--- config.mk ---
export PLATFORM = asap7
export DESIGN_NAME = pid_output_limiter
export DESIGN_NICKNAME = d
export VERILOG_FILES = /design/src/rtl/pid_output_limiter.sv
export SDC_FILE = /design/constraint.sdc
export NUM_CORES = 1
export LEC_CHECK = 0
export BUFFER_PORTS_ARGS = -buffer_cell BUFx4_ASAP7_75t_R
export CORE_MARGIN = 1
export CORE_UTILIZATION = 50
export CORNER = TC
export DETAILED_ROUTE_END_ITERATION = 12
export PLACE_DENSITY = 0.84
export SLEW_MARGIN = 30
export SYNTH_ARGS = -nofsm -noshare
export SYNTH_HDL_FRONTEND = slang
export SYNTH_SLANG_ARGS = --single-unit
--- constraint.sdc ---
# times in ps, capacitances in fF
create_clock -name clk -period 289 [get_ports clk]
set_input_delay 28.9 -clock clk [delete_from_list [all_inputs] [get_ports clk]]
set_output_delay 28.9 -clock clk [all_outputs]
set_load 5 [all_outputs]
--- src/rtl/pid_output_limiter.sv ---
// Output clamp for a PID/first-order controller stage: limits a single-precision value
// to [YMIN, YMAX] with three-cycle step latency and reports saturation for anti-windup.
module pid_output_limiter #(
    parameter int                SINGLE = 32,
    parameter logic [SINGLE-1:0] YMAX   = 32'h3f800000,
    parameter logic [SINGLE-1:0] YMIN   = 32'hbf800000,
    parameter int                CNT_W  = 16
) (
    input  logic              clk,
    input  logic              rst,
    input  logic              rst_user,
    input  logic              sta,
    input  logic [SINGLE-1:0] x,
    output logic [SINGLE-1:0] y,
    output logic              done_sig,
    output logic              sat_hi,
    output logic              sat_lo,
    output logic              nan_err,
    output logic              ovr_err,
    output logic [CNT_W-1:0]  sat_count
);

    localparam logic [SINGLE-1:0] SIGN_BIT = {1'b1, {(SINGLE-1){1'b0}}};

    // -0 collapses onto +0 so both map to the same key and y never shows a negative zero.
    function automatic logic [SINGLE-1:0] norm_f(input logic [SINGLE-1:0] v);
        return (v == SIGN_BIT) ? '0 : v;
    endfunction

    // Flipping negatives and setting the sign of positives makes unsigned order match float order.
    function automatic logic [SINGLE-1:0] key_f(input logic [SINGLE-1:0] v);
        return v[SINGLE-1] ? ~v : (v | SIGN_BIT);
    endfunction

    function automatic logic is_nan_f(input logic [SINGLE-1:0] v);
        return (v[30:23] == 8'hff) && (v[22:0] != '0);
    endfunction

    localparam logic [SINGLE-1:0] KEY_MAX = key_f(norm_f(YMAX));
    localparam logic [SINGLE-1:0] KEY_MIN = key_f(norm_f(YMIN));

    typedef enum logic [1:0] {IDLE, CAP, CMP, OUT} state_t;

    state_t            state_q, state_d;
    logic [SINGLE-1:0] x_q;
    logic [SINGLE-1:0] key_x;
    logic              gt_q, lt_q, nan_q;
    logic [SINGLE-1:0] y_q;
    logic              done_q, hi_q, lo_q, nan_err_q, ovr_q;
    logic [CNT_W-1:0]  cnt_q;
    logic              accept;
    logic              busy;

    assign accept = sta && ((state_q == IDLE) || (state_q == OUT));
    assign busy   = (state_q == CAP) || (state_q == CMP);
    assign key_x  = key_f(x_q);

    // NOTE: sequential state is only ever written with <= so every register samples
    // pre-edge values regardless of the order of statements or processes.
    always_ff @(posedge clk or negedge rst) begin
        if (!rst) begin
            state_q <= IDLE;
        end else if (rst_user) begin
            state_q <= IDLE;
        end else begin
            state_q <= state_d;
        end
    end

    // NOTE: state_d gets its default before the case so no path leaves it unassigned,
    // which would otherwise infer a latch.
    always_comb begin
        state_d = state_q;
        unique case (state_q)
            IDLE:    if (sta) state_d = CAP;
            CAP:     state_d = CMP;
            CMP:     state_d = OUT;
            OUT:     state_d = sta ? CAP : IDLE;
            default: state_d = IDLE;
        endcase
    end

    always_ff @(posedge clk or negedge rst) begin
        if (!rst) begin
            x_q       <= '0;
            gt_q      <= 1'b0;
            lt_q      <= 1'b0;
            nan_q     <= 1'b0;
            y_q       <= '0;
            done_q    <= 1'b0;
            hi_q      <= 1'b0;
            lo_q      <= 1'b0;
            nan_err_q <= 1'b0;
            ovr_q     <= 1'b0;
            cnt_q     <= '0;
        end else if (rst_user) begin
            x_q       <= '0;
            gt_q      <= 1'b0;
            lt_q      <= 1'b0;
            nan_q     <= 1'b0;
            y_q       <= '0;
            done_q    <= 1'b0;
            hi_q      <= 1'b0;
            lo_q      <= 1'b0;
            nan_err_q <= 1'b0;
            ovr_q     <= 1'b0;
            cnt_q     <= '0;
        end else begin
            if (accept) begin
                x_q <= norm_f(x);
            end
            if (state_q == CAP) begin
                gt_q  <= key_x > KEY_MAX;
                lt_q  <= key_x < KEY_MIN;
                nan_q <= is_nan_f(x_q);
            end
            done_q <= (state_q == CMP);
            if (state_q == CMP) begin
                if (nan_q) begin
                    nan_err_q <= 1'b1;
                end else begin
                    hi_q <= gt_q;
                    lo_q <= lt_q;
                    y_q  <= gt_q ? YMAX : (lt_q ? YMIN : x_q);
                    if ((gt_q || lt_q) && (cnt_q != '1)) begin
                        cnt_q <= cnt_q + CNT_W'(1);
                    end
                end
            end
            if (sta && busy) begin
                ovr_q <= 1'b1;
            end
        end
    end

    assign y         = y_q;
    assign done_sig  = done_q;
    assign sat_hi    = hi_q;
    assign sat_lo    = lo_q;
    assign nan_err   = nan_err_q;
    assign ovr_err   = ovr_q;
    assign sat_count = cnt_q;

endmodule

# Word-level counts from Yosys, hierarchy flattened

Cells that the tools add are included.

Bits in registers: 90
Input bits: 36
Word-level logic and storage cells: 77
Output and inout port bits: 53

Reduce and logical (&&, ||, !) cells: 18
Bitwise logic cells: 1
Muxes and demuxes: 35
$add $sub $neg: 1
Order comparisons: 2
Equal/unequal tests: 8

Operators with widths:

| cell                                                                            | number |
|---|---|
| 32-bit two-way mux                                                              | 9 |
| 16-bit two-way mux                                                              | 4 |
| 32-bit == test (second input constant)                                          | 1 |
| 32-bit > comparator (second input constant)                                     | 1 |
| 32-bit by 31-bit less-than comparator with 1-bit output (second input constant) | 1 |
| 32-bit NOT                                                                      | 1 |
| 23-bit nonzero test                                                             | 1 |
| 1-bit two-way mux                                                               | 19 |
| 16-bit by 1-bit adder with 16-bit output (second input constant)                | 1 |
| 16-bit inequality test (second input constant)                                  | 1 |
| 2-bit nonzero test                                                              | 6 |
| 8-bit == test (second input constant)                                           | 1 |
| 2-bit case mux with 4 select lines                                              | 1 |
| 2-bit == test (second input constant)                                           | 2 |
| 1-bit logical AND                                                               | 4 |
| 2-bit two-way mux                                                               | 2 |
| 2-bit AND reduction                                                             | 2 |
| 1-bit logical OR                                                                | 3 |
| 3-bit inequality test (second input constant)                                   | 1 |
| 3-bit AND reduction                                                             | 1 |
| 2-bit by 1-bit == test with 1-bit output (second input constant)                | 1 |
| 2-bit logical NOT                                                               | 1 |
| 2-bit inequality test (second input constant)                                   | 1 |

# Depth between registers and ports, before layout

Gate-level depths: netlist (run 1).

Depth after elaboration: 6
Depth in mapped cells: 7

# Worst setup path before layout (run 1)

Ideal clock, no wire load.

Kind: register to register
Start: register cnt_q[1] (netlist: sat_count[1])
End: register cnt_q[15] (netlist: sat_count[15])
Clock period less this slack: 291.2 ps
Required time: 262.0 ps
Buffers on the path: 2
Setup time: 27.0 ps
Stages on the path, launching flop included: 7
Slack: -2.2 ps
Data arrival time: 264.1 ps
Path through: DFFASRHQNx1 OR5x1 OR5x1 BUFx6f BUFx12f OR4x1 AOI21x1

Cells in the longest elaborated chain, start to end: 5

RTL lines:

| item                                     | line | RTL |
|---|---|---|
| start: declaration                       | 50   | `logic [CNT_W-1:0] cnt_q;` |
| start signal: assignment                 | 126  | `cnt_q <= cnt_q + CNT_W'(1);` |
| 16-bit by 1-bit adder with 16-bit output | 126  |  |
| 16-bit two-way mux                       | 125  | `if ((gt_q \|\| lt_q) && (cnt_q != '1)) begin` |
| 16-bit two-way mux                       | 119  | `if (nan_q) begin` |
| 16-bit two-way mux                       | 118  | `if (state_q == CMP) begin` |
| 16-bit two-way mux                       | 96   | `end else if (rst_user) begin` |

Several ways; a longest one is shown, not always the timed one. The select of a mux whose other input is x is not followed.
A chain may end at the register's enable or synchronous reset.

# Worst setup path in the final report (run 1)

Start: register cnt_q[4] (netlist: sat_count[4])
End: register cnt_q[15] (netlist: sat_count[15])

Same word-level chain as after synthesis.

==> flow_summary.toml, run 1 <==
[status]
outcome = "finished, final reports clean"

[synthesis]
synth.most_common_cell = "INVx1"
synthSimpleGateAreaFrac_pct = 14.7
syn_inst = 420
yosysSeqAreaShare_pct = 52.2
ys.flop_type = "DFFASRHQNx1"
netlist_area_um2 = 65.3
synth_cell_types = 32
synth_seq_cells = 90
synth_area_leaders = "DFFASRHQNx1 (52%), AO22x1 (6.8%), INVx1 (6.2%), OAI22x1 (6.0%), OAI21x1 (2.5%)"
synth_common_cells = "INVx1 (93), DFFASRHQNx1 (90), AO22x1 (34), OAI22x1 (27), BUFx2 (17)"
async_reset_ff_share_pct = 100
ys_warn_count = 1
netlist.area_leader.share_pct = 52.2
synthXorXnorAreaFrac_pct = 0.245
synth_top_area_cell = "DFFASRHQNx1"
synth-compound-area-share_pct = 22.7
synth_comb_area_leader = "compound AO/OA/AOI/OAI gates"
synthAdderAreaFrac_pct = 0.201
avgSynthCellArea_um2 = 0.156

[place]
dpl_worst_slack_ps = 17.7
hpwl_um = 1020
routabilityCongestion = 0.568
port_buffers = 88

[pwr]
seqPwrFrac_pct = 42.3
p_leak_nw = 63.4
ir_drop_uv = 3170
combPwrFrac_pct = 21.8
switching_power_mw = 0.214
cellPowerDensity_nw_per_um2 = 7200
p_int_mw = 0.403
clkPwrFrac_pct = 35.8
p_sw_share_pct = 34.7

[timing]
fin_ws_ps = 15.3
worst_slew_pin_slew_ps = 97.5
max_freq_mhz = 3650
layout_min_cycle_time_ps = 274
setup_violations = 0
fin_crit_sh_pct = 94.7
drv_slew = 0
relSlewSlack_pct = 69.5
hold_viol_final = 0
final.setup_skew_ps = 4.38
setup_tns_ps = 0
rsz0062_at_grt = "false"

[global_route]
grt_pass1_wl_um = 2250
grt_usage_pct = 9.71
grt_max_degree = 91
first_global_vias = 4686
grt.overflow.total = 0

[route]
postRouteWirelength_um = 1400
drt-vias-per-instance = 6.76
firstDrtPassIters = 4
first_iter_violations = 115
antenna_left = 0
vias = 4953
avgRoutedWirePerCell_um = 1.91
drc = 0

[floorplanning]
io_pins = 89
die-area_um2 = 180
fp-row-count = 42
fp.coreArea_um2 = 129
start_util_pct = 50.6
die_width_um = 13.4
chipHeight_um = 13.4

[cts]
cts_root_buf = "BUFx4"
clk_latency_ps = 64
cts.sinks = 90
clockBufferDepth = 2
clk_pin_slew_ps = 26
numCtsBuffers = 9
cts_max_level = 3
cts_tree = "done"

[final_layout]
drive_above_1_share_pct = 29.9
n_antenna_cell = 0
multi_input_area_um2 = 24.7
fin_nets = 680
areaGrowthSynthToFinish_pct = 31.2
fillers = 634
seqCellArea_um2 = 34.1

[critical_path]
critPathLaunchType = "register"
startpoint = "sat_count[4]"
cp-end-kind = "register"
worst-path-max-fanout = 17
crit-reg2reg-launch = "sat_count[4]"
crit_arrival_ps = 320
cp.required_ps = 335
crit_type = "reg -> reg"

[min_path]
hp-start = "rst_user"
hold_class = "in -> reg"

[flow_run]
drv_cap = 0
[cell families after synthesis]
kind of cell | Yosys count
xor gates and xnor gates | 1
AOI/OAI and AO/OA | 113
adders and majority gates | 1
and+or+nand+nor | 94
other | 1
DFF | 90
buffers and inverters | 120
[placed cells by master, fill, tap and decap left out]
| master | count |
|---|---|
| AND2x2 | 5 |
| AND3x1 | 11 |
| AND4x1 | 7 |
| AND5x1 | 5 |
| AO211x2 | 1 |
| AO21x1 | 15 |
| AO22x1 | 34 |
| AO31x2 | 2 |
| AO32x1 | 3 |
| AOI21x1 | 3 |
| BUFx10 | 1 |
| BUFx16f | 1 |
| BUFx2 | 40 |
| BUFx24 | 1 |
| BUFx3 | 21 |
| BUFx4 | 97 |
| BUFx6f | 3 |
| BUFx8 | 2 |
| DFFASRHQNx1 | 90 |
| INVx1 | 93 |
| INVx3 | 1 |
| MAJx2 | 1 |
| NAND2x1 | 12 |
| NOR2x1 | 7 |
| NOR3x1 | 8 |
| OA211x2 | 6 |
| OA21x2 | 2 |
| OA22x2 | 2 |
| OA31x2 | 4 |
| OAI21x1 | 14 |
| OAI22x1 | 27 |
| OR2x2 | 3 |
| OR3x1 | 10 |
| OR4x1 | 14 |
| OR5x1 | 12 |
| TIEHIx1 | 90 |
| XNOR2x2 | 1 |
[power groups by stage]
stage | sequential (mW) | clock, mW | combinational [mW]
2_1_floorplan | 0.264 | 0 | 0.0863
3_3_place_gp | 0.268 | 0 | 0.120
3_5_place_dp | 0.269 | 0 | 0.122
4_1_cts | 0.261 | 0.224 | 0.130
5_1_grt | 0.263 | 0.234 | 0.142
6_report | 0.262 | 0.221 | 0.135
[final cells by class]
type / instances / share of cell area [%]
clock inverters: 1 / 0.0850
clock buffers: 15 / 1.97
repair buffers: 151 / 17.2
multi-input cells: 209 / 28.8
flip-flops and latches: 90 / 39.8
inverters: 93 / 4.74
tie cells: 90 / 4.59
well taps: 84 / 2.86
[critical path, cell delays in order (launching register included)]
cell and delay (ps):
DFFASRHQNx1 72, OR5x1 55, OR5x1 44, BUFx6f 29, OR4x1 39, AOI21x1 13
[per-layer routing]
| metal | GRT usage [%] | wire [um] | share of wire [%] | vias to the layer above |
|---|---|---|---|---|
| M3 | 20.4 | 722 | 52 | 398 |
| M4 | 2.86 | 172 | 12 | 61 |
| M5 | 3.53 | 51 | 3.6 | 0 |
| M6 | 0 | 0 | 0 | 0 |
| M1 | - | - | - | 1818 |
| M2 | 20.8 | 453 | 32 | 2676 |
| M7 | 0 | 0 | 0 | - |
[registers in the layout (all words and copies together), names as in the netlist, 2 cells and up]
| signal | count |
|---|---|
| x_q | 32 |
| y | 32 |
| sat_count | 16 |
| state_q | 2 |
[through the flow]
step | power, mW | util (%) | hold WS (ps) | std cells | instance area (um^2)
final | 0.618 | 66.4 | 3.49 | 733 | 85.8
after global routing | 0.639 | 66.4 | 0.393 | 733 | 85.8
after CTS | 0.615 | 65.6 | 0.777 | 727 | 84.7
after detailed placement | 0.390 | 62.3 | 56.5 | 678 | 80.5
after global placement | 0.388 | 62.3 | 57.0 | 678 | 80.5
after floorplan | 0.350 | - | 7.74 | 509 | 69.2
[worst paths after layout]
kind | end | cells after the start | slack [ps]
max in group asynchronous | lt_q | 5 | 208
worst max-delay path | sat_count[15] | 5 | 15
worst min register to register | y[25] | 1 | 55
min in group asynchronous | sat_count[13] | 4 | 8
worst max register to register | sat_count[15] | 5 | 15
worst min-delay path | sat_count[15] | 3 | 3
[timing repair]
item / CTS / global route
endpoints found under the hold margin: 36 / 21
hold buffers: 33 / 4
gates resized for setup: 0 / 0
setup buffers: 0 / 0
Power figures use the tool's default switching activity.
==> run 2: changes to the inputs <==
PLACE_DENSITY = 0.76   (was 0.84)
==> flow_summary.toml, run 2 (synthesis results as in run 1) <==
[floorplanning]
io_pins = 89
fp-row-count = 42
fp.coreArea_um2 = 129
die-area_um2 = 180
chipHeight_um = 13.4
start_util_pct = 50.6
die_width_um = 13.4

[min_path]
hp-start = "x[10]"
hold_class = "in -> reg"

[cts]
clk_pin_slew_ps = 27
clockBufferDepth = 2
clk_latency_ps = 66
ctsResizeCount = 0
cts_max_level = 3
cts_tree = "done"
numCtsBuffers = 9
cts_root_buf = "BUFx4"
cts.sinks = 90

[place]
hpwl_um = 1010
dpl_worst_slack_ps = 19.1
routabilityCongestion = 0.566
placed_area_um2 = 80.7
port_buffers = 88
dp_cells = 679

[final_layout]
finish.instance_area_um2 = 86.2
fillers = 641
drive_above_1_share_pct = 30.2
seqCellArea_um2 = 34.1
areaGrowthSynthToFinish_pct = 31.9
fin_util_pct = 66.7
fin_nets = 683
final_common_cell = "BUFx4"
stdcell_count = 736
multi_input_area_um2 = 24.7
layout_common_cells = "BUFx4 (97), INVx1 (93), DFFASRHQNx1 (90), TIEHIx1 (90), BUFx2 (40)"
n_antenna_cell = 0

[global_route]
first_global_vias = 4659
grt_usage_pct = 9.63
grt_pass1_wl_um = 2220
grt.overflow.total = 0
grt_max_degree = 91

[critical_path]
cp.required_ps = 336
crit-reg2reg-launch = "sat_count[4]"
crit_arrival_ps = 321
cp-end-kind = "register"
critPathLaunchType = "register"
worst-path-max-fanout = 17
reg2reg_to = "sat_count[15]"
r2r_slack_ps = 15
startpoint = "sat_count[4]"
cp-endpoint = "sat_count[15]"
reg2regPathDepth = 5
crit_type = "reg -> reg"

[pwr]
cellPowerDensity_nw_per_um2 = 7380
clkPwrFrac_pct = 37.6
power.total_mw = 0.636
switching_power_mw = 0.222
p_leak_nw = 64.2
ir_drop_uv = 3380
combPwrFrac_pct = 21.3
p_sw_share_pct = 34.9
p_int_mw = 0.414
seqPwrFrac_pct = 41.1

[route]
wl_m4_um = 162
drc = 0
first_iter_violations = 113
antenna_left = 0
avgRoutedWirePerCell_um = 1.89
postRouteWirelength_um = 1390
firstDrtPassIters = 4
drt-vias-per-instance = 6.78
wl_m2_um = 473
dr_wl_m3_um = 701
vias = 4988

[timing]
fin_crit_sh_pct = 94.8
hold_viol_final = 0
relSlewSlack_pct = 64.3
setup_violations = 0
worst_slew_pin_slew_ps = 114
layout_min_cycle_time_ps = 274
max_freq_mhz = 3650
fin_hold_ws_ps = 3.71
setup_tns_ps = 0
final.setup_skew_ps = 4.65
fin_ws_ps = 15.0
rsz0062_at_grt = "false"
drv_slew = 0

[flow_run]
drv_cap = 0

[status]
outcome = "finished, final reports clean"
-- run 2: worst max-delay path: stages (launching register included) --
cell and delay, ps:
DFFASRHQNx1 70, OR5x1 56, OR5x1 44, BUFx6f 28
OR4x1 39, AOI21x1 13
-- run 2: layout make-up --
type | count | area share [%]
flip-flops and latches | 90 | 39.6
multi-input cells | 209 | 28.7
repair buffers | 154 | 17.3
inverters | 93 | 4.72
tie cells | 90 | 4.57
well taps | 84 | 2.84
clock buffers | 14 | 2.03
clock inverters | 2 | 0.220
-- run 2: what timing repair did --
action	4_1_cts	5_1_grt
hold buffers	35	4
setup buffers	0	0
endpoints found under the hold margin	38	27
-- run 2: worst min-delay path by stage --
| stage | end | cells past startpoint |
|---|---|---|
| after floorplan | done_sig | 0 |
| after global placement | y[26] | 1 |
| after detailed placement | y[23] | 1 |
| after CTS | sat_count[13] | 3 |
| after global routing | x_q[2] | 3 |
| final | x_q[10] | 3 |
-- run 2: layer usage --
layer	vias up	global-route usage, %	part of all wire [%]
M7	-	0	0
M4	64	3.48	12
M5	0	3.50	3.9
M2	2743	21.1	34
M6	0	0	0
M1	1824	-	-
M3	357	19.4	50
-- run 2: power groups by stage --
| stage | combinational [mW] | clock [mW] | sequential [mW] |
|---|---|---|---|
| 2_1_floorplan | 0.0863 | 0 | 0.264 |
| 3_3_place_gp | 0.122 | 0 | 0.268 |
| 3_5_place_dp | 0.123 | 0 | 0.269 |
| 4_1_cts | 0.131 | 0.241 | 0.261 |
| 5_1_grt | 0.143 | 0.252 | 0.263 |
| 6_report | 0.136 | 0.239 | 0.262 |
==> run 3: changes to the inputs <==
CORE_UTILIZATION = 51   (was 50)
PLACE_DENSITY = 0.78   (was 0.76)
==> flow_summary.toml, run 3 (synthesis results as in run 1) <==
[status]
outcome = "finished, final reports clean"

[pwr]
ir_drop_uv = 4060
switching_power_mw = 0.225
clkPwrFrac_pct = 35.5
p_int_mw = 0.390
p_sw_share_pct = 36.6
combPwrFrac_pct = 22.1
cellPowerDensity_nw_per_um2 = 7130
seqPwrFrac_pct = 42.5
p_leak_nw = 64.1

[timing]
max_freq_mhz = 3610
setup_tns_ps = 0
rsz0062_at_grt = "false"
layout_min_cycle_time_ps = 277
fin_crit_sh_pct = 95.9
final.setup_skew_ps = 4.85
drv_slew = 0
setup_violations = 0
hold_viol_final = 0
relSlewSlack_pct = 69.9
worst_slew_pin_slew_ps = 96.2

[route]
drc = 0
first_iter_violations = 106
antenna_left = 0
vias = 4925
drt-vias-per-instance = 6.71
avgRoutedWirePerCell_um = 1.84
firstDrtPassIters = 4
postRouteWirelength_um = 1350

[global_route]
grt_pass1_wl_um = 2210
first_global_vias = 4657
grt_max_degree = 91
grt_usage_pct = 9.48
grt.overflow.total = 0

[final_layout]
fillers = 630
stdcell_count = 734
fin_util_pct = 69.0
drive_above_1_share_pct = 30.2
fin_nets = 683
n_antenna_cell = 0
layout_common_cells = "BUFx4 (97), INVx1 (93), DFFASRHQNx1 (90), TIEHIx1 (90), BUFx2 (37)"
areaGrowthSynthToFinish_pct = 32.0
final_common_cell = "BUFx4"

[critical_path]
crit_type = "reg -> reg"
cp_cell_sequence = "OR5x1 -> OR5x1 -> BUFx6f -> OR4x1 -> AOI21x1"
cp-end-kind = "register"
cpMostUsedCell = "OR5x1"
crit_path_top_delay_cell = "DFFASRHQNx1"
crit_arrival_ps = 323
crit_path_max_incr_delay_ps = 73
worst-path-max-fanout = 17
critPathLaunchType = "register"
cp.required_ps = 335

[floorplanning]
chipHeight_um = 13.3
fp-row-count = 41
die-area_um2 = 177
io_pins = 89
start_util_pct = 52.3
die_width_um = 13.3
fp.coreArea_um2 = 125

[cts]
clockBufferDepth = 2
numCtsBuffers = 9
cts_tree = "done"
clk_pin_slew_ps = 28
postCtsSetupBuffers = 0
cts_max_level = 3
clk_latency_ps = 65
cts_root_buf = "BUFx4"
ctsResizeCount = 0
cts.sinks = 90
postCtsHoldBufs = 33

[place]
dp_cells = 679
routabilityCongestion = 0.564
port_buffers = 88
hpwl_um = 1010

[flow_run]
drv_cap = 0

[min_path]
hold_class = "in -> reg"
-- run 3: final timing paths --
check	startpoint	end	slack (ps)	cells past startpoint
worst min register to register	y[25]	y[25]	55	1
max in group asynchronous	rst	sat_count[12]	197	5
min in group asynchronous	rst	x_q[4]	12	4
worst min-delay path	x[11]	x_q[11]	4	3
worst max-delay path	sat_count[4]	sat_count[15]	12	5
worst max register to register	sat_count[4]	sat_count[15]	12	5
-- run 3: per-stage QoR --
| stage | total power [mW] | hold WS, ps | setup WS (ps) | cell area [um^2] |
|---|---|---|---|---|
| 6_report | 0.615 | 3.58 | 11.7 | 86.2 |
| 5_1_grt | 0.636 | 0.602 | 5.36 | 86.2 |
| 4_1_cts | 0.611 | 0.494 | 15.5 | 85.1 |
| 3_5_place_dp | 0.391 | 56.9 | 17.1 | 80.7 |
| 3_3_place_gp | 0.389 | 56.8 | 21.3 | 80.7 |
| 2_1_floorplan | 0.350 | 7.74 | 4.99 | 69.2 |
-- run 3: area by class of cell --
type                            count  area [um^2]  area share, %
Tie cell                           90         3.94           4.56
Clock buffer                       11         1.30           1.50
Clock inverter                      5        0.627          0.727
Inverter                           93         4.07           4.72
Sequential cell                    90         34.1           39.6
Timing Repair Buffer              154         15.1           17.5
Multi-Input combinational cell    209         24.7           28.7
Tap cell                           82         2.39           2.77
-- run 3: power groups by stage --
stage | clock [mW] | combinational (mW) | sequential, mW
after floorplan | 0 | 0.0863 | 0.264
after global placement | 0 | 0.121 | 0.268
after detailed placement | 0 | 0.122 | 0.269
after CTS | 0.220 | 0.130 | 0.261
after global routing | 0.231 | 0.142 | 0.262
final | 0.218 | 0.136 | 0.261
-- run 3: routing by layer --
metal  vias to the layer above  wire [um]  track usage, %
M5                           0         56            3.71
M6                           0          0               0
M1                        1824          -               -
M2                        2686        483            21.9
M3                         355        675            18.8
M4                          60        137            2.44
M7                           -          0               0
-- run 3: worst max-delay path: cells and delay by family, from the launching register on --
kind            cells  cell delay, ps
buf+inv             1              28
compound gates      1              13
simple gates        3             141
flops               1              72
